`config.mk`:
```
export PLATFORM = ihp-sg13g2
export DESIGN_NAME = bit_serial_mac_ctrl
export DESIGN_NICKNAME = d
export VERILOG_FILES = /design/src/rtl/bsm_pkg.sv /design/src/rtl/serial_mult_core.sv /design/src/rtl/bit_serial_mac_ctrl.sv
export SDC_FILE = /design/constraint.sdc
export NUM_CORES = 1
export LEC_CHECK = 0
export BUFFER_PORTS_ARGS = -buffer_cell sg13g2_buf_2
export CAP_MARGIN = 20
export CELL_PAD_IN_SITES_DETAIL_PLACEMENT = 1
export CELL_PAD_IN_SITES_GLOBAL_PLACEMENT = 2
export CORE_MARGIN = 22
export CORE_UTILIZATION = 36
export DETAILED_ROUTE_END_ITERATION = 10
export PLACE_DENSITY_LB_ADDON = 0.05
export SLEW_MARGIN = 15
export SYNTH_ARGS = -nofsm -noshare
export SYNTH_HDL_FRONTEND = slang
export SYNTH_SLANG_ARGS = --single-unit
```
`constraint.sdc`:
```
create_clock -name clk -period 2.22 [get_ports clk]
set_clock_uncertainty 0.2 [all_clocks]
set_input_delay 0.333 -clock clk [delete_from_list [all_inputs] [get_ports clk]]
set_output_delay 0.333 -clock clk [all_outputs]
set_load 0.1 [all_outputs]
```
`src/rtl/bsm_pkg.sv`:
```
// ============================================================================
// Module      : bsm_pkg
// Description : Shared types and helpers for the bit-serial MAC controller.
// Revision    : 1.0 - initial release
// ============================================================================
`default_nettype none

package bsm_pkg;

    typedef enum logic [1:0] {
        IDLE  = 2'd0,
        SHIFT = 2'd1,
        ACCUM = 2'd2,
        OUT   = 2'd3
    } state_t;

    localparam logic [1:0] PREC_FULL  = 2'b00;
    localparam logic [1:0] PREC_HALF  = 2'b01;
    localparam logic [1:0] PREC_QUART = 2'b10;

    function automatic int nbits(input logic [1:0] prec, input int wgt_w);
        case (prec)
            PREC_HALF:  return wgt_w / 2;
            PREC_QUART: return wgt_w / 4;
            default:    return wgt_w;
        endcase
    endfunction

    // Works on 64-bit operands; in wrap mode the caller truncates to acc_w bits.
    function automatic logic signed [63:0] sat_add(
        input  logic signed [63:0] a,
        input  logic signed [63:0] b,
        input  int                 acc_w,
        input  logic               sat,
        output logic               ovf
    );
        logic signed [63:0] s;
        logic signed [63:0] max_v;
        logic signed [63:0] min_v;
        max_v = (64'sd1 <<< (acc_w - 1)) - 64'sd1;
        min_v = -max_v - 64'sd1;
        s     = a + b;
        ovf   = 1'b0;
        if (s > max_v) begin
            ovf = 1'b1;
            if (sat) s = max_v;
        end else if (s < min_v) begin
            ovf = 1'b1;
            if (sat) s = min_v;
        end
        return s;
    endfunction

endpackage

`default_nettype wire

```
`src/rtl/serial_mult_core.sv`:
```
// ============================================================================
// Module      : serial_mult_core
// Description : Signed activation x signed weight, one weight bit per cycle.
// Revision    : 1.0 - initial release
// ============================================================================
`default_nettype none

module serial_mult_core
    import bsm_pkg::*;
#(
    parameter int ACT_W = 8,
    parameter int WGT_W = 8
) (
    input  logic                   clk,
    input  logic                   rstn,
    input  logic                   start_i,
    input  logic [ACT_W-1:0]       act_i,
    input  logic [WGT_W-1:0]       wgt_i,
    input  logic [1:0]             prec_i,
    output logic                   done_o,
    output logic [ACT_W+WGT_W-1:0] product_o
);

    localparam int c_CW = $clog2(WGT_W);
    localparam int c_NW = c_CW + 1;
    localparam int c_HW = ACT_W + 1;
    localparam int c_PW = ACT_W + WGT_W;

    logic signed [ACT_W-1:0] act_q;
    logic [WGT_W-1:0]        wgt_q;
    logic [c_CW-1:0]         cnt_q;
    logic [c_NW-1:0]         nb_q;
    logic                    busy_q;
    logic signed [c_HW-1:0]  hi_q;
    logic [WGT_W-1:0]        lo_q;

    logic                    w_sign_bit;
    logic signed [c_HW-1:0]  w_pp;
    logic signed [c_HW-1:0]  w_base;
    logic signed [c_HW-1:0]  w_sum;
    logic [c_NW-1:0]         w_nb;

    assign w_nb       = c_NW'(nbits(prec_i, WGT_W));
    assign w_sign_bit = ({1'b0, cnt_q} == (nb_q - 1'b1));
    assign w_pp       = wgt_q[cnt_q] ? {act_q[ACT_W-1], act_q} : '0;
    assign w_base     = (cnt_q == '0) ? '0 : hi_q;
    assign w_sum      = w_sign_bit ? (w_base - w_pp) : (w_base + w_pp);
    assign done_o     = busy_q & w_sign_bit;

    // Result bits collect at the top of lo_q; shorter weights leave the product
    // scaled by 2^(WGT_W-nbits), removed here with a sign-preserving shift.
    assign product_o = c_PW'($signed({hi_q, lo_q}) >>> (c_NW'(WGT_W) - nb_q));

    always_ff @(posedge clk) begin
        if (!rstn) begin
            act_q  <= '0;
            wgt_q  <= '0;
            cnt_q  <= '0;
            nb_q   <= '0;
            busy_q <= 1'b0;
            hi_q   <= '0;
            lo_q   <= '0;
        end else if (start_i) begin
            act_q  <= act_i;
            wgt_q  <= wgt_i;
            nb_q   <= w_nb;
            cnt_q  <= '0;
            busy_q <= 1'b1;
            hi_q   <= '0;
            lo_q   <= '0;
        end else if (busy_q) begin
            hi_q  <= w_sum >>> 1;
            lo_q  <= {w_sum[0], lo_q[WGT_W-1:1]};
            cnt_q <= cnt_q + 1'b1;
            if (w_sign_bit) busy_q <= 1'b0;
        end
    end

endmodule

`default_nettype wire

```
`src/rtl/bit_serial_mac_ctrl.sv`:
```
// ============================================================================
// Module      : bit_serial_mac_ctrl
// Description : Bit-serial MAC with runtime weight precision and dot-product
//               accumulation behind valid/ready handshakes.
// Revision    : 1.0 - initial release
// ============================================================================
`default_nettype none

module bit_serial_mac_ctrl
    import bsm_pkg::*;
#(
    parameter int ACT_W = 8,
    parameter int WGT_W = 8,
    parameter int ACC_W = 20,
    parameter int SAT   = 1
) (
    input  logic             clk,
    input  logic             rstn,
    input  logic             in_valid,
    output logic             in_ready,
    input  logic [ACT_W-1:0] act,
    input  logic [WGT_W-1:0] wgt,
    input  logic [1:0]       prec,
    input  logic             last,
    output logic             out_valid,
    input  logic             out_ready,
    output logic [ACC_W-1:0] out_result,
    output logic             ovf
);

    localparam int c_PW = ACT_W + WGT_W;

    state_t                  state_q, state_d;
    logic                    last_q, last_d;
    logic signed [ACC_W-1:0] acc_q, acc_d;
    logic                    ovf_q, ovf_d;

    logic                    w_start;
    logic                    w_done;
    logic                    w_ovf;
    logic [c_PW-1:0]         w_product;

    assign w_start    = in_valid & in_ready;
    assign out_result = acc_q;
    assign ovf        = ovf_q;

    serial_mult_core #(
        .ACT_W (ACT_W),
        .WGT_W (WGT_W)
    ) u_core (
        .clk       (clk),
        .rstn      (rstn),
        .start_i   (w_start),
        .act_i     (act),
        .wgt_i     (wgt),
        .prec_i    (prec),
        .done_o    (w_done),
        .product_o (w_product)
    );

    always_comb begin
        state_d   = state_q;
        last_d    = last_q;
        acc_d     = acc_q;
        ovf_d     = ovf_q;
        w_ovf     = 1'b0;
        in_ready  = 1'b0;
        out_valid = 1'b0;
        case (state_q)
            IDLE: begin
                in_ready = rstn;
                if (in_valid && rstn) begin
                    last_d  = last;
                    state_d = SHIFT;
                end
            end
            SHIFT: begin
                if (w_done) state_d = ACCUM;
            end
            ACCUM: begin
                acc_d   = ACC_W'(sat_add(64'(acc_q), 64'($signed(w_product)),
                                         ACC_W, SAT != 0, w_ovf));
                ovf_d   = ovf_q | w_ovf;
                state_d = last_q ? OUT : IDLE;
            end
            OUT: begin
                out_valid = 1'b1;
                if (out_ready) begin
                    acc_d   = '0;
                    ovf_d   = 1'b0;
                    state_d = IDLE;
                end
            end
            default: state_d = IDLE;
        endcase
    end

    always_ff @(posedge clk) begin
        if (!rstn) begin
            state_q <= IDLE;
            last_q  <= 1'b0;
            acc_q   <= '0;
            ovf_q   <= 1'b0;
        end else begin
            state_q <= state_d;
            last_q  <= last_d;
            acc_q   <= acc_d;
            ovf_q   <= ovf_d;
        end
    end

endmodule

`default_nettype wire

```
# ---- After elaboration in Yosys (flattened, before gate mapping)
# Index checks and enable logic that the tools add are counted.
dict set report totals {
  reg_bits 64
  out_inout_bits 23
  elab_cells 67
}
dict set report classes {
  addsub 6
  n_lt_le_gt_ge 3
  n_eq_ne 9
  shift 1
  n_mux 25
  bitwise_logic 4
  n_reduce_logical 8
}
# op n
set ops {}
lappend ops {{$mux W20} 3}
lappend ops {{$pmux W20 S2} 1}
lappend ops {{$mux W9} 3}
lappend ops {{$add A20 B16 Y21} 1}
lappend ops {{$gt A21 B20 Y1 const B} 1}
lappend ops {{$lt A21 B20 Y1 const B} 1}
lappend ops {{$sshr A16 B4 Y16} 1}
lappend ops {{$mux W1} 10}
lappend ops {{$add A9 B9 Y9} 1}
lappend ops {{$sub A9 B9 Y9} 1}
lappend ops {{$mux W2} 4}
lappend ops {{$pmux W2 S4} 1}
lappend ops {{$pmux W4 S2} 1}
lappend ops {{$eq A2 B2 Y1 const B} 3}
lappend ops {{$eq A2 B1 Y1 const B} 2}
lappend ops {{$eq A3 B4 Y1} 1}
lappend ops {{$lt A3 B4 Y1 const B} 1}
lappend ops {{$ne A2 B2 Y1 const B} 2}
lappend ops {{$reduce_and A2 Y1} 2}
lappend ops {{$sub A4 B1 Y4 const B} 1}
lappend ops {{$sub A4 B4 Y4 const A} 1}
lappend ops {{$add A3 B1 Y3 const B} 1}
lappend ops {{$bmux W1 S3} 1}
lappend ops {{$logic_not A3 Y1} 1}
lappend ops {{other kinds (10)} 11}

# ---- Depth between registers and ports, before layout
# Gate-level depths: netlist of run 1.
dict set report logic_depth {
  depth_word 9
  mapped_depth 17
  depth_no_buf 12
}

# ---- By module
# From an unflattened synthesis of run 1, not the netlist that was laid out.
dict set report hier_totals {
  cells_unflattened 726
  area_unflattened_um2 9977.0
}
# module n_inst cells_per_inst area_per_inst_um2 seq_area_each_um2
set by_module_without_submodules {}
lappend by_module_without_submodules {serial_mult_core 1 415 5889.4 1910.6}
lappend by_module_without_submodules {bit_serial_mac_ctrl 1 311 4087.6 1175.7}

# ---- Worst setup path after synthesis of run 1
# OpenSTA, ideal clock, no wires.
dict set report synth_timing {
  path_kind {input-to-reg}
  from {input port rstn}
  to {register last_q}
  arrival_time_ns 2.189
  path_slack_ns -0.299
  path_stages 8
  n_path_buf 4
  cell_sequence {buf_8 -> inv_1 -> nor3_1 -> nand2_1 -> buf_8 -> buf_1 -> buf_1 -> o21ai_1}
}
dict set report synth_between {
  elab_chain_cells 2
}
# item line_no
set synth_rtl {}
lappend synth_rtl {{start, declared} bit_serial_mac_ctrl.sv:18} ;# input logic rstn,
lappend synth_rtl {{$logic_and A1 B1 Y1} bit_serial_mac_ctrl.sv:72} ;# if (in_valid && rstn) begin
lappend synth_rtl {{$reduce_and A2 Y1 (no source line)} -}
lappend synth_rtl {{end signal, assigned} bit_serial_mac_ctrl.sv:106} ;# last_q <= last_d;
lappend synth_rtl {{end, declared} bit_serial_mac_ctrl.sv:34} ;# logic last_q, last_d;
# Parallel ways exist; a longest one is shown, timed or not.
# A chain may end at the register's enable or synchronous reset.

# ---- Final worst setup path of run 1
dict set report layout_timing {
  from {register u_core.nb_q[2]}
  to {register acc_q[9] (netlist: out_result[9])}
}
dict set report layout_between {
  elab_chain_cells 7
  word_cells_on_any_way 8
}
# item line_no
set layout_rtl {}
lappend layout_rtl {{start, declared} serial_mult_core.sv:32} ;# logic [c_NW-1:0] nb_q;
lappend layout_rtl {{start signal, assigned} serial_mult_core.sv:66} ;# nb_q <= w_nb;
lappend layout_rtl {{$sub A4 B4 Y4 *} serial_mult_core.sv:52} ;# assign product_o = c_PW'($signed({hi_q, lo_q}) >>> (c_NW'(WGT_W) - nb_q));
lappend layout_rtl {{$sshr A16 B4 Y16 *} serial_mult_core.sv:52}
lappend layout_rtl {{$add A20 B16 Y21 *} bsm_pkg.sv:42} ;# s = a + b;
lappend layout_rtl {{$lt A21 B20 Y1} bsm_pkg.sv:47} ;# end else if (s < min_v) begin
lappend layout_rtl {{$mux W20} bsm_pkg.sv:47}
lappend layout_rtl {{$mux W20 *} bsm_pkg.sv:44} ;# if (s > max_v) begin
lappend layout_rtl {{$pmux W20 S2 *} bit_serial_mac_ctrl.sv:69} ;# case (state_q)
lappend layout_rtl {{end signal, assigned} bit_serial_mac_ctrl.sv:102} ;# acc_q <= '0;
lappend layout_rtl {{end signal, assigned} bit_serial_mac_ctrl.sv:107} ;# acc_q <= acc_d;
lappend layout_rtl {{end, declared} bit_serial_mac_ctrl.sv:35} ;# logic signed [ACC_W-1:0] acc_q, acc_d;
# Mark *: on every way between the ends. The rest lies on a longest branch, timed or not.

==> results.txt, run 1 <==
period utilisation layout: 110%
crit path max fanout: 8
Clock Sinks: 63
Setup WS post-layout: -0.230 ns
top-area cell type share of the netlist area: 30.7%
Post-DRT Antenna Nets: 0
DP Cell Count: 940
GPL Wtd Cong: 0.517
Leak: 894 nW
DR pass1 iterations: 4
max-fanout violation count: 1
cell taking the most area after synthesis: dfrbpq_1
Highest Clock Rate: 408 MHz
Top-Level Pins: 46
largest net degree at the start of global routing: 17
GRT Total Usage: 7.40%
Clock Path Buffers: 2
HP Class: in -> reg
die width: 211 um
Power per Cell Area: 293 nW/um^2
CTS buffer count: 17
Final min period: 2.45 ns
simple-gate share of the synthesized area: 24.5%
Fillers: 2028
clk root buf: buf_8
H-tree depth: 4
Seq/Total Area, Yosys: 30.7%
Arr. time, crit path: 2.43 ns
Setup violations, final: 27
XOR/XNOR share of the synthesized area: 7.08%
die area: 44600 sq um
area of the multi-input gates: 5940 sq um
Yosys reg bits: 63
compound-gate portion of the synthesized area: 18.0%
ant diodes: 0
initial core utilization: 36.3%
HPWL after DPL: 19600 um
Slew Limit Fails: 0
MaxCap Viol Count: 0
Post-synth top cells: o21ai_1, dfrbpq_1, nand2_1, nor2_1, a21oi_1
Final Util: 47.1%
dominant synthesized flop cell: dfrbpq_1
gate count of the mapped netlist: 721
drt first-iter violations: 255
vias per std cell: 5.62
failing checks: fanout limit, setup timing
Syn Area/Cell: 13.9 sq um
Clk Latency, worst-skew pair: 0.30 ns
Slew Limit Headroom: 87.5%
Worst-Margin Slew: 0.312 ns
DRC: 0
CTS tree: built
core area: 27700 sq um
Sum Neg Setup Slack: -4.56 ns
most numerous cell in the Yosys netlist: o21ai_1
first-pass GRT wire length: 38800 um
Hold Slack: 0.0130 ns
R2R Setup Slk: -0.23 ns
combinational family with the most area after synthesis: simple AND/OR/NAND/NOR gates
final non-filler cell total: 1016
Area contributors post-synth: dfrbpq_1, o21ai_1, xnor2_1
vias: 5713
Final Hold Viols: 0
mux cell area share after synthesis: 8.28%
CP Class: reg -> reg
number of global-route vias before repair: 6026
synth-to-layout area growth: 29.8%
row count: 44
Synthesis Warnings: 1
Worst EP required: 2.20 ns
Sequential Area: 3090 sq um
Port Buf Inserts: 45
distinct cell type count after synthesis: 40
grt ovf: 0
RSZ-0062 raised after global routing: true
total wire length: 24500 um
Layout Nets: 1026
outcome: finished, violations left
share of cells above drive strength 1: 15.5%
initial antenna violation count: 0
CP startpoint kind: flip-flop
worst vdd ir: 6340 uV
Die Y: 211 um
Routed WL per cell: 24.1 um
tapcells inserted: 0
mapped cell area: 10100 sq um
element type at the critical path end: flip-flop
clk slew on worst S/H paths: 0.03 ns
placed cells by master (no fill, tap or decap), types with 11 or more instances in the layout:
| master | synthesis | layout |
|---|---|---|
| buf_2 | 5 | 68 |
| buf_1 | 35 | 188 |
| a21oi_2 | 4 | 20 |
| and2_1 | 16 | 15 |
| buf_16 | 3 | 19 |
| nand2_1 | 62 | 59 |
| nor2_1 | 62 | 57 |
| nand4_1 | 17 | 17 |
| buf_8 | 14 | 12 |
| mux2_2 | 11 | 12 |
| a221oi_1 | 11 | 11 |
| nand3_1 | 41 | 41 |
| xor2_1 | 14 | 14 |
| mux2_1 | 17 | 16 |
| o21ai_1 | 73 | 73 |
| a21oi_1 | 54 | 38 |
| tiehi | 1 | 63 |
| nand2b_1 | 16 | 16 |
| inv_1 | 47 | 47 |
| a22oi_1 | 19 | 19 |
| nor2b_1 | 19 | 19 |
| dfrbpq_1 | 63 | 61 |
| xnor2_1 | 35 | 35 |
| a21o_1 | 18 | 18 |
per-layer routing:
| metal | part of all wire [%] | wire, um | global-route usage (%) |
|---|---|---|---|
| Metal2 | 53 | 13000 | 18.0 |
| Metal3 | 45 | 11000 | 12.1 |
| Metal4 | 2.1 | 515 | 0.0999 |
| Metal5 | 0 | 0 | 0 |
flip-flops by register name, summed over array words and instances, names as in the netlist:
signal         cells
u_core.hi_q        8
ovf                1
u_core.nb_q        3
last_q             1
u_core.lo_q        8
u_core.busy_q      1
out_result        20
state_q            2
u_core.act_q       8
u_core.wgt_q       8
u_core.cnt_q       3
critical path, cell delays in order (launching register included):
cell and delay (ns):
dfrbpq_2 0.20, buf_8 0.09, buf_16 0.07, mux2_1 0.16, a221oi_1 0.24, a21oi_2 0.15, a22oi_1 0.11, nand4_1 0.16
a21o_1 0.17, a21oi_2 0.09, a21oi_2 0.09, or4_1 0.21, buf_8 0.11, buf_16 0.08, buf_1 0.07, a21oi_2 0.06
o21ai_1 0.06
cell families (layout without fill, tap and decap cells):
group                  Yosys count  count (layout)
AND/OR/NAND/NOR                280             280
AO/OA/AOI/OAI                  179             179
buffers and inverters          113             346
flip-flops                      63              63
XOR/XNOR                        49              49
multiplexers                    36              36
other                            1              63
power by group:
group / total, mW / internal [mW] / switching, mW
combinational: 0.597 / 0.277 / 0.320
sequential: 1.62 / 1.59 / 0.0258
clock: 1.61 / 1.15 / 0.456
stage by stage:
stage / worst slack, ns / cell area, sq um / total power [mW]
2_1_floorplan: -0.0510 / 10500 / 2.04
3_3_place_gp: -0.233 / 11500 / 2.17
3_5_place_dp: -0.325 / 11500 / 2.18
4_1_cts: -0.221 / 12800 / 3.84
5_1_grt: -0.396 / 13000 / 3.98
6_report: -0.230 / 13000 / 3.82
worst paths after layout:
| path | from | to | cells past startpoint |
|---|---|---|---|
| max | u_core.nb_q[2]$_SDFFE_PN0P_ | out_result[9]$_SDFFE_PN0P_ | 16 |
| min | wgt[4] | u_core.wgt_q[4]$_SDFFE_PN0P_ | 3 |
| max reg2reg | u_core.nb_q[2]$_SDFFE_PN0P_ | out_result[9]$_SDFFE_PN0P_ | 16 |
| min reg2reg | u_core.wgt_q[4]$_SDFFE_PN0P_ | u_core.wgt_q[4]$_SDFFE_PN0P_ | 2 |
cell type report:
class,instances,area share (%)
Clock inverter,1,0.0417
Clock buffer,31,6.52
Tie cell,63,3.50
Sequential cell,63,23.7
Inverter,47,1.97
Timing Repair Buffer,267,18.7
Multi-Input combinational cell,544,45.5
timing repair:
action,CTS,global route
setup buffers,19,25
pin swaps,24,43
endpoints found under the setup margin,27,28
resized for setup,23,26
hold buffers,6,0
cloned,0,0
endpoints found under the hold margin,6,0
Power figures use the tool's default switching activity.
==> run 2: changes to the inputs <==
--- a/config.mk
+++ b/config.mk
@@ -15,2 +15,3 @@
 export PLACE_DENSITY_LB_ADDON = 0.05
+export SETUP_SLACK_MARGIN = 0.4
 export SLEW_MARGIN = 15
==> constraint.sdc (replaced) <==
create_clock -name clk -period 2.22 [get_ports clk]
set_clock_uncertainty 0.2 [all_clocks]
set_input_delay 0.111 -clock clk [delete_from_list [all_inputs] [get_ports clk]]
set_output_delay 0.111 -clock clk [all_outputs]
set_load 0.1 [all_outputs]
==> run 2 against run 1 <==
  * The run still ends with fanout limit, setup timing unresolved
  * Design area up 0.54%
  * Utilization increased by 0.26 points
  * Clock power barely moved
  * Register-to-register slack got worse by 0.02 ns
  * Highest routed layer unchanged
==> results.txt, run 2 (same netlist as run 1, synthesis figures left out) <==
reg2reg end: u_core.hi_q[1]$_SDFFE_PP0P_
Hold Crit Endpoint: u_core.wgt_q[4]$_SDFFE_PN0P_
commonest non-fill, non-tap cell in the layout: buf_1
vias per std cell: 5.57 (-0.97%)
total wire length: 24400 um (-0.28%)
max-fanout violation count: 1 (unchanged)
max reg flops: 20 (unchanged)
Slew Limit Headroom: 87.0% (-0.54 points)
R2R Setup Slk: -0.25 ns (-0.02 ns)
RSZ-0062 raised after global routing: true
GPL Wtd Cong: 0.515 (-0.39%)
CP most frequent cell: buf_1
Port Buf Inserts: 45 (unchanged)
slowest stage delay, CP: 0.24 ns (about the same)
Reg2Reg Depth: 24 (+8)
DR pass1 iterations: 4 (unchanged)
outcome: finished, violations left
Internal: 3.04 mW (+0.63%)
grt ovf: 0 (unchanged)
Hold Path Cell Cnt: 2 (-1)
failing checks: fanout limit, setup timing
pre-CTS setup slack: -0.232 ns (+0.0931 ns)
Logic pwr share: 15.9% (+0.3 points)
HP Class: reg -> reg
net load switching power: 0.804 mW (+0.31%)
number of global-route vias before repair: 6184 (+2.6%)
GRT Total Usage: 7.48% (+0.076 points)
clock network power share: 41.9% (-0.2 points)
Sw Ratio: 20.9% (-0.052 points)
Power per Cell Area: 293 nW/um^2 (about the same)
Sequential Area: 3090 sq um (unchanged)
largest net degree at the start of global routing: 17 (unchanged)
hold_sp: u_core.wgt_q[4]$_SDFFE_PN0P_
Slew Limit Fails: 0 (unchanged)
Critical R2R Launch: u_core.nb_q[2]$_SDFFE_PN0P_
die area: 44600 sq um (unchanged)
Routed WL per cell: 23.7 um (-1.5%)
DRC: 0 (unchanged)
drt first-iter violations: 227 (-11%)
Worst-Margin Slew: 0.326 ns (+0.0135 ns)
Top-Level Pins: 46 (unchanged)
crit-path cells: buf_2, nor2_2, nand4_1, buf_2, nand4_1, xnor2_1, buf_2, buf_1, buf_1, buf_1, buf_1, buf_1, buf_1, buf_1, buf_1, buf_1, buf_1, buf_1, a21o_1, nand3_1, nand3_1, nand3_1, o21ai_1, nor2_1
H-tree depth: 4 (unchanged)
Post-DRT Antenna Nets: 0 (unchanged)
area of the multi-input gates: 5880 sq um (-1.1%)
commonest non-fill, non-tap cells in the layout: buf_1, buf_2, o21ai_1, tiehi, dfrbpq_1
HPWL after DPL: 19400 um (-0.88%)
Clk Latency, worst-skew pair: 0.30 ns (about the same)
CTS tree: built
initial antenna violation count: 0 (unchanged)
CP startpoint kind: flip-flop
initial core utilization: 36.3% (unchanged)
period utilisation layout: 111% (+0.72 points)
crit path max fanout: 8 (unchanged)
ant diodes: 0 (unchanged)
CTS buffer count: 17 (unchanged)
die width: 211 um (unchanged)
clk slew on worst S/H paths: 0.03 ns (about the same)
core area: 27700 sq um (unchanged)
Final min period: 2.47 ns (+0.0159 ns)
CP Class: reg -> reg
Worst EP required: 2.20 ns (about the same)
final non-filler cell total: 1029 (+1.3%)
Clock Path Buffers: 2 (unchanged)
tapcells inserted: 0 (unchanged)
Clock Sinks: 63 (unchanged)
Arr. time, crit path: 2.45 ns (+0.02 ns)
Die Y: 211 um (unchanged)
element type at the critical path end: flip-flop
clk root buf: buf_8
vias: 5730 (+0.30%)
Seq pwr share: 42.2% (about the same)
synth-to-layout area growth: 30.5%
first-pass GRT wire length: 39000 um (+0.31%)
row count: 44 (unchanged)
share of cells above drive strength 1: 13.8% (-1.7 points)
Final Hold Viols: 0 (unchanged)
Fillers: 2054 (+1.3%)
CP max-delay cell: dfrbpq_2
Setup violations, final: 27 (unchanged)
Leak: 885 nW (-1.0%)
DP Cell Count: 935 (-0.53%)
MaxCap Viol Count: 0 (unchanged)
Highest Clock Rate: 406 MHz (-0.64%)
worst vdd ir: 6550 uV (+3.2%)
Layout Nets: 1039 (+1.3%)
Setup WS post-layout: -0.246 ns (-0.0159 ns)
==> run 2: cell count changes in the layout (fill, tap and decap cells not counted), sizes merged <==
cell,previous run,this run
dlygate4sd3,6,26
buf,292,285
==> run 2: worst max path at each step <==
stage | startpoint | endpoint | slack [ns] | cells past startpoint
after floorplan | u_core.nb_q[2]$_SDFFE_PN0P_ | out_result[7]$_SDFFE_PN0P_ | -0.04 | 16
after global placement | u_core.nb_q[2]$_SDFFE_PN0P_ | out_result[17]$_SDFFE_PN0P_ | -0.16 | 16
after detailed placement | u_core.nb_q[2]$_SDFFE_PN0P_ | u_core.hi_q[6]$_SDFFE_PP0P_ | -0.23 | 17
after CTS | u_core.nb_q[2]$_SDFFE_PN0P_ | u_core.hi_q[6]$_SDFFE_PP0P_ | -0.18 | 16
after global routing | u_core.nb_q[2]$_SDFFE_PN0P_ | u_core.hi_q[1]$_SDFFE_PP0P_ | -0.45 | 24
final | u_core.nb_q[2]$_SDFFE_PN0P_ | u_core.hi_q[1]$_SDFFE_PP0P_ | -0.25 | 24
==> run 2: cell type report <==
class                   instances  area share, %
tie cells                      63           3.49
clock inverters                 1         0.0415
multi-input cells             544           44.8
repair buffers                280           19.7
flip-flops and latches         63           23.6
inverters                      47           1.95
clock buffers                  31           6.49
==> run 2: repair_timing <==
| action | CTS | global route |
|---|---|---|
| gates resized for setup | 17 | 8 |
| hold endpoints to repair | 29 | 0 |
| pin swaps | 20 | 17 |
| setup endpoints to repair | 28 | 35 |
| hold buffers | 26 | 0 |
| setup buffers | 18 | 18 |
==> run 2: stage by stage <==
step | hold WS (ns) | total power [mW] | cell area [sq um] | setup TNS [ns] | util [%]
detailed placement | 0.0826 | 2.18 | 11400 | -4.64 | 41.3
global placement | 0.0809 | 2.17 | 11400 | -2.80 | 41.3
finish | 0.0861 | 3.84 | 13100 | -3.59 | 47.4
global route | 0.103 | 4.01 | 13100 | -9.05 | 47.4
CTS | 0.0903 | 3.85 | 12900 | -3.32 | 46.7
floorplan | 0.0213 | 2.04 | 10600 | -0.0721 | -
==> run 2: power groups by stage <==
stage               logic [mW]  registers (mW)  clock network (mW)
detailed placement       0.547            1.63                   0
global route             0.681            1.62                1.70
finish                   0.613            1.62                1.61
global placement         0.533            1.63                   0
CTS                      0.589            1.62                1.64
floorplan                0.422            1.62                   0
==> run 2: critical path, delay by kind of cell (launching register included) <==
family,cells,cell delay [ns]
compound gates,2,0.14
xor+xnor,1,0.18
buf+inv,14,1.10
flops,1,0.24
simple gates,7,0.48
==> run 2: per-layer routing <==
layer | wire [um] | global-route usage [%]
Metal5 | 0 | 0
Metal4 | 458 | 0
Metal3 | 11100 | 12.4
Metal2 | 12800 | 18.1
==> run 3: changes to the inputs <==
Settings changed: ABC_AREA set to 1, CELL_PAD_IN_SITES_DETAIL_PLACEMENT 1 to not set, CELL_PAD_IN_SITES_GLOBAL_PLACEMENT 2 to not set, CORE_UTILIZATION 36 to 40.
Clock period 2.22 ns to 2 ns, I/O delays scaled along.
==> run 3 against run 2 <==
  * The flow still finishes with violations (fanout limit, setup timing)
  * Clock power rose by 4%
  * Design area grew 0.22%
  * Sequential share of layout area about the same
  * First-iteration DRC count is 7.0% higher
  * Die area fell by 17%
  * Critical path type unchanged
==> results.txt, run 3 <==
first-pass GRT wire length: 32000 um (-18%)
R2R Setup Slk: -1.06 ns (-0.82 ns)
failing checks: fanout limit, setup timing
Final min period: 3.06 ns (+0.597 ns)
HPWL after DPL: 14200 um (-27%)
Die Y: 192 um (-9.1%)
reg2reg end: out_result[2]$_SDFFE_PN0P_
number of global-route vias before repair: 5398 (-13%)
clk slew on worst S/H paths: 0.03 ns (about the same)
area of the multi-input gates: 5050 sq um (-14%)
initial antenna violation count: 0 (unchanged)
Sum Neg Setup Slack: -21.27 ns (-17.69 ns)
Power per Cell Area: 341 nW/um^2 (+17%)
Top-Level Pins: 46 (unchanged)
CP startpoint kind: flip-flop
Clk Latency, worst-skew pair: 0.30 ns (about the same)
DRC: 0 (unchanged)
row count: 38 (-14%)
slowest stage delay, CP: 0.25 ns (about the same)
most numerous cell in the Yosys netlist: nand2_1
Hold Path Cell Cnt: 2 (unchanged)
HP Class: reg -> reg
grt ovf: 0 (unchanged)
Routed WL per cell: 18.3 um (-23%)
clk root buf: buf_8
CP most frequent cell: buf_1
DR pass1 iterations: 4 (unchanged)
CTS buffer count: 17 (unchanged)
Area contributors post-synth: dfrbpq_1, nand2_1, nand2_2
die width: 192 um (-9.1%)
Synthesis Warnings: 1 (unchanged)
initial core utilization: 41.3% (+5.0 points)
Post-DRT Antenna Nets: 0 (unchanged)
die area: 36800 sq um (-17%)
Metal4 Routed Length: 817 um (+78%)
RSZ-0062 raised after global routing: true
MaxCap Viol Count: 0 (unchanged)
synth-to-layout area growth: 50.4%
Hold Crit Endpoint: u_core.act_q[7]$_SDFFE_PN0P_
max-fanout violation count: 1 (unchanged)
CP top delay family: buffers and inverters
outcome: finished, violations left
H-tree depth: 4 (unchanged)
top-area cell type share of the netlist area: 35.3% (+4.6 points)
crit path max fanout: 7 (-1)
Critical R2R Launch: u_core.nb_q[1]$_SDFFE_PN0P_
max reg flops: 20 (unchanged)
grt Metal3 use: 11.6% (-0.76 points)
Final Hold Viols: 0 (unchanged)
tapcells inserted: 0 (unchanged)
GRT Total Usage: 7.49% (+0.018 points)
Syn Area/Cell: 12.7 sq um (-9.1%)
Metal4 Usage GRT: 0.220% (+0.22 points)
largest net degree at the start of global routing: 17 (unchanged)
Fillers: 1196 (-42%)
DP Cell Count: 962 (+2.9%)
GR Metal2 Demand/Resource: 19.0% (+0.86 points)
Setup WS post-layout: -1.06 ns (-0.817 ns)
pre-CTS setup slack: -0.873 ns (-0.641 ns)
gate count of the mapped netlist: 690 (-4.3%)
commonest non-fill, non-tap cells in the layout: buf_1, nand2_1, nand2_2, buf_2, inv_1
cell taking the most area after synthesis: dfrbpq_1
mapped cell area: 8740 sq um (-13%)
vias: 5491 (-4.2%)
Yosys reg bits: 63 (unchanged)
Layout Nets: 1136 (+9.3%)
commonest non-fill, non-tap cell in the layout: buf_1
period utilisation layout: 153% (+42 points)
drt first-iter violations: 243 (+7.0%)
distinct cell type count after synthesis: 29 (-28%)
final non-filler cell total: 1112 (+8.1%)
CP max-delay cell: dfrbpq_2
WL Metal3: 8450 um (-24%)
Leak: 580 nW (-34%)
Setup violations, final: 30 (+11%)
Seq/Total Area, Yosys: 35.3% (+4.6 points)
CTS tree: built
Sequential Area: 3090 sq um (about the same)
CP Class: reg -> reg
Worst Path Buf+Inv: 21 (+7)
Reg2Reg Depth: 32 (+33%)
dominant synthesized flop cell: dfrbpq_1
Clock Sinks: 63 (unchanged)
Arr. time, crit path: 3.04 ns (+0.59 ns)
Slew Limit Fails: 0 (unchanged)
share of cells above drive strength 1: 21.5% (+7.7 points)
Slew Limit Headroom: 89.7% (+2.7 points)
Post-synth top cells: nand2_1, inv_1, nand2_2
ant diodes: 0 (unchanged)
vias per std cell: 4.94 (-11%)
Worst-Margin Slew: 0.259 ns (-0.0672 ns)
core area: 21200 sq um (-24%)
hold_sp: u_core.act_q[7]$_SDFFE_PN0P_
Worst EP required: 1.97 ns (-0.23 ns)
GPL Wtd Cong: 0.521 (+1.2%)
element type at the critical path end: flip-flop
total wire length: 20300 um (-17%)
Most Used Layer, Global Route: Metal2
Metal2 WL: 11100 um (-14%)
worst vdd ir: 15000 uV (+130%)
Port Buf Inserts: 45 (unchanged)
Highest Clock Rate: 327 MHz (-19%)
Clock Path Buffers: 2 (unchanged)
[run 3: changes by cell type after synthesis, sizes merged, moves of 10 or more]
cell	before	now
a21o	18	6
a22oi	19	3
and2	16	5
buf	66	31
inv	47	73
mux2	28	0
nand2	63	223
nand3	41	23
nand4	17	4
nor2	63	49
o21ai	73	57
or2	11	1
[run 3: timing repair]
item | in CTS | in global routing
setup buffers | 71 | 34
pin swaps | 17 | 33
hold buffers | 27 | 1
setup endpoints to repair | 47 | 52
endpoints found under the hold margin | 24 | 3
resized for setup | 23 | 48
[run 3: worst min-delay path: cells and delay by family (launching register included)]
family | cells | cell delay [ns]
AO/OA/AOI/OAI | 1 | 0.06
buffers and inverters | 1 | 0.04
flip-flops | 1 | 0.16
[run 3: cells by family (layout without fill, tap and decap cells)]
logic type,Yosys count,count (layout),synth area share [%]
XOR/XNOR,45,45,7.47
other,1,63,0.0830
flip-flops,63,63,35.3
buffers and inverters,104,464,8.34
AND/OR/NAND/NOR,345,345,33.5
AO/OA/AOI/OAI,132,132,15.3
[run 3: cell type report]
class	count	area share, %
Multi-Input combinational cell	522	38.4
Timing Repair Buffer	373	25.8
Sequential cell	63	23.5
Clock buffer	17	5.70
Tie cell	63	3.48
Inverter	73	3.09
Clock inverter	1	0.0414
[run 3: worst max path at each step]
stage	from	to	cells after the start
3_3_place_gp	u_core.nb_q[2]$_SDFFE_PN0P_	out_result[13]$_SDFFE_PN0P_	30
6_report	u_core.nb_q[1]$_SDFFE_PN0P_	out_result[2]$_SDFFE_PN0P_	32
3_5_place_dp	u_core.nb_q[2]$_SDFFE_PN0P_	out_result[4]$_SDFFE_PN0P_	30
4_1_cts	u_core.nb_q[1]$_SDFFE_PN0P_	out_result[3]$_SDFFE_PN0P_	30
2_1_floorplan	u_core.nb_q[2]$_SDFFE_PN0P_	out_result[17]$_SDFFE_PN0P_	30
5_1_grt	u_core.nb_q[1]$_SDFFE_PN0P_	out_result[2]$_SDFFE_PN0P_	32
[run 3: layer usage]
layer | share of wire (%) | vias up
Metal2 | 54 | 2360
Metal3 | 42 | 119
Metal1 | - | 3012
Metal5 | 0 | -
Metal4 | 4.0 | 0
[run 3: stage by stage]
stage	total power [mW]	hold slack [ns]	util (%)	instance area (sq um)
floorplan	2.39	-0.000609	-	9250
global placement	2.65	0.0671	51.2	10800
detailed placement	2.66	0.0729	51.2	10800
finish	4.49	0.101	62.1	13100
global route	4.69	0.115	62.1	13100
CTS	4.45	0.106	60.0	12700
[run 3: report_power, final]
group / switching [mW] / internal, mW
Combinational: 0.537 / 0.457
Clock: 0.476 / 1.20
Sequential: 0.0286 / 1.79
Total: 1.04 / 3.45
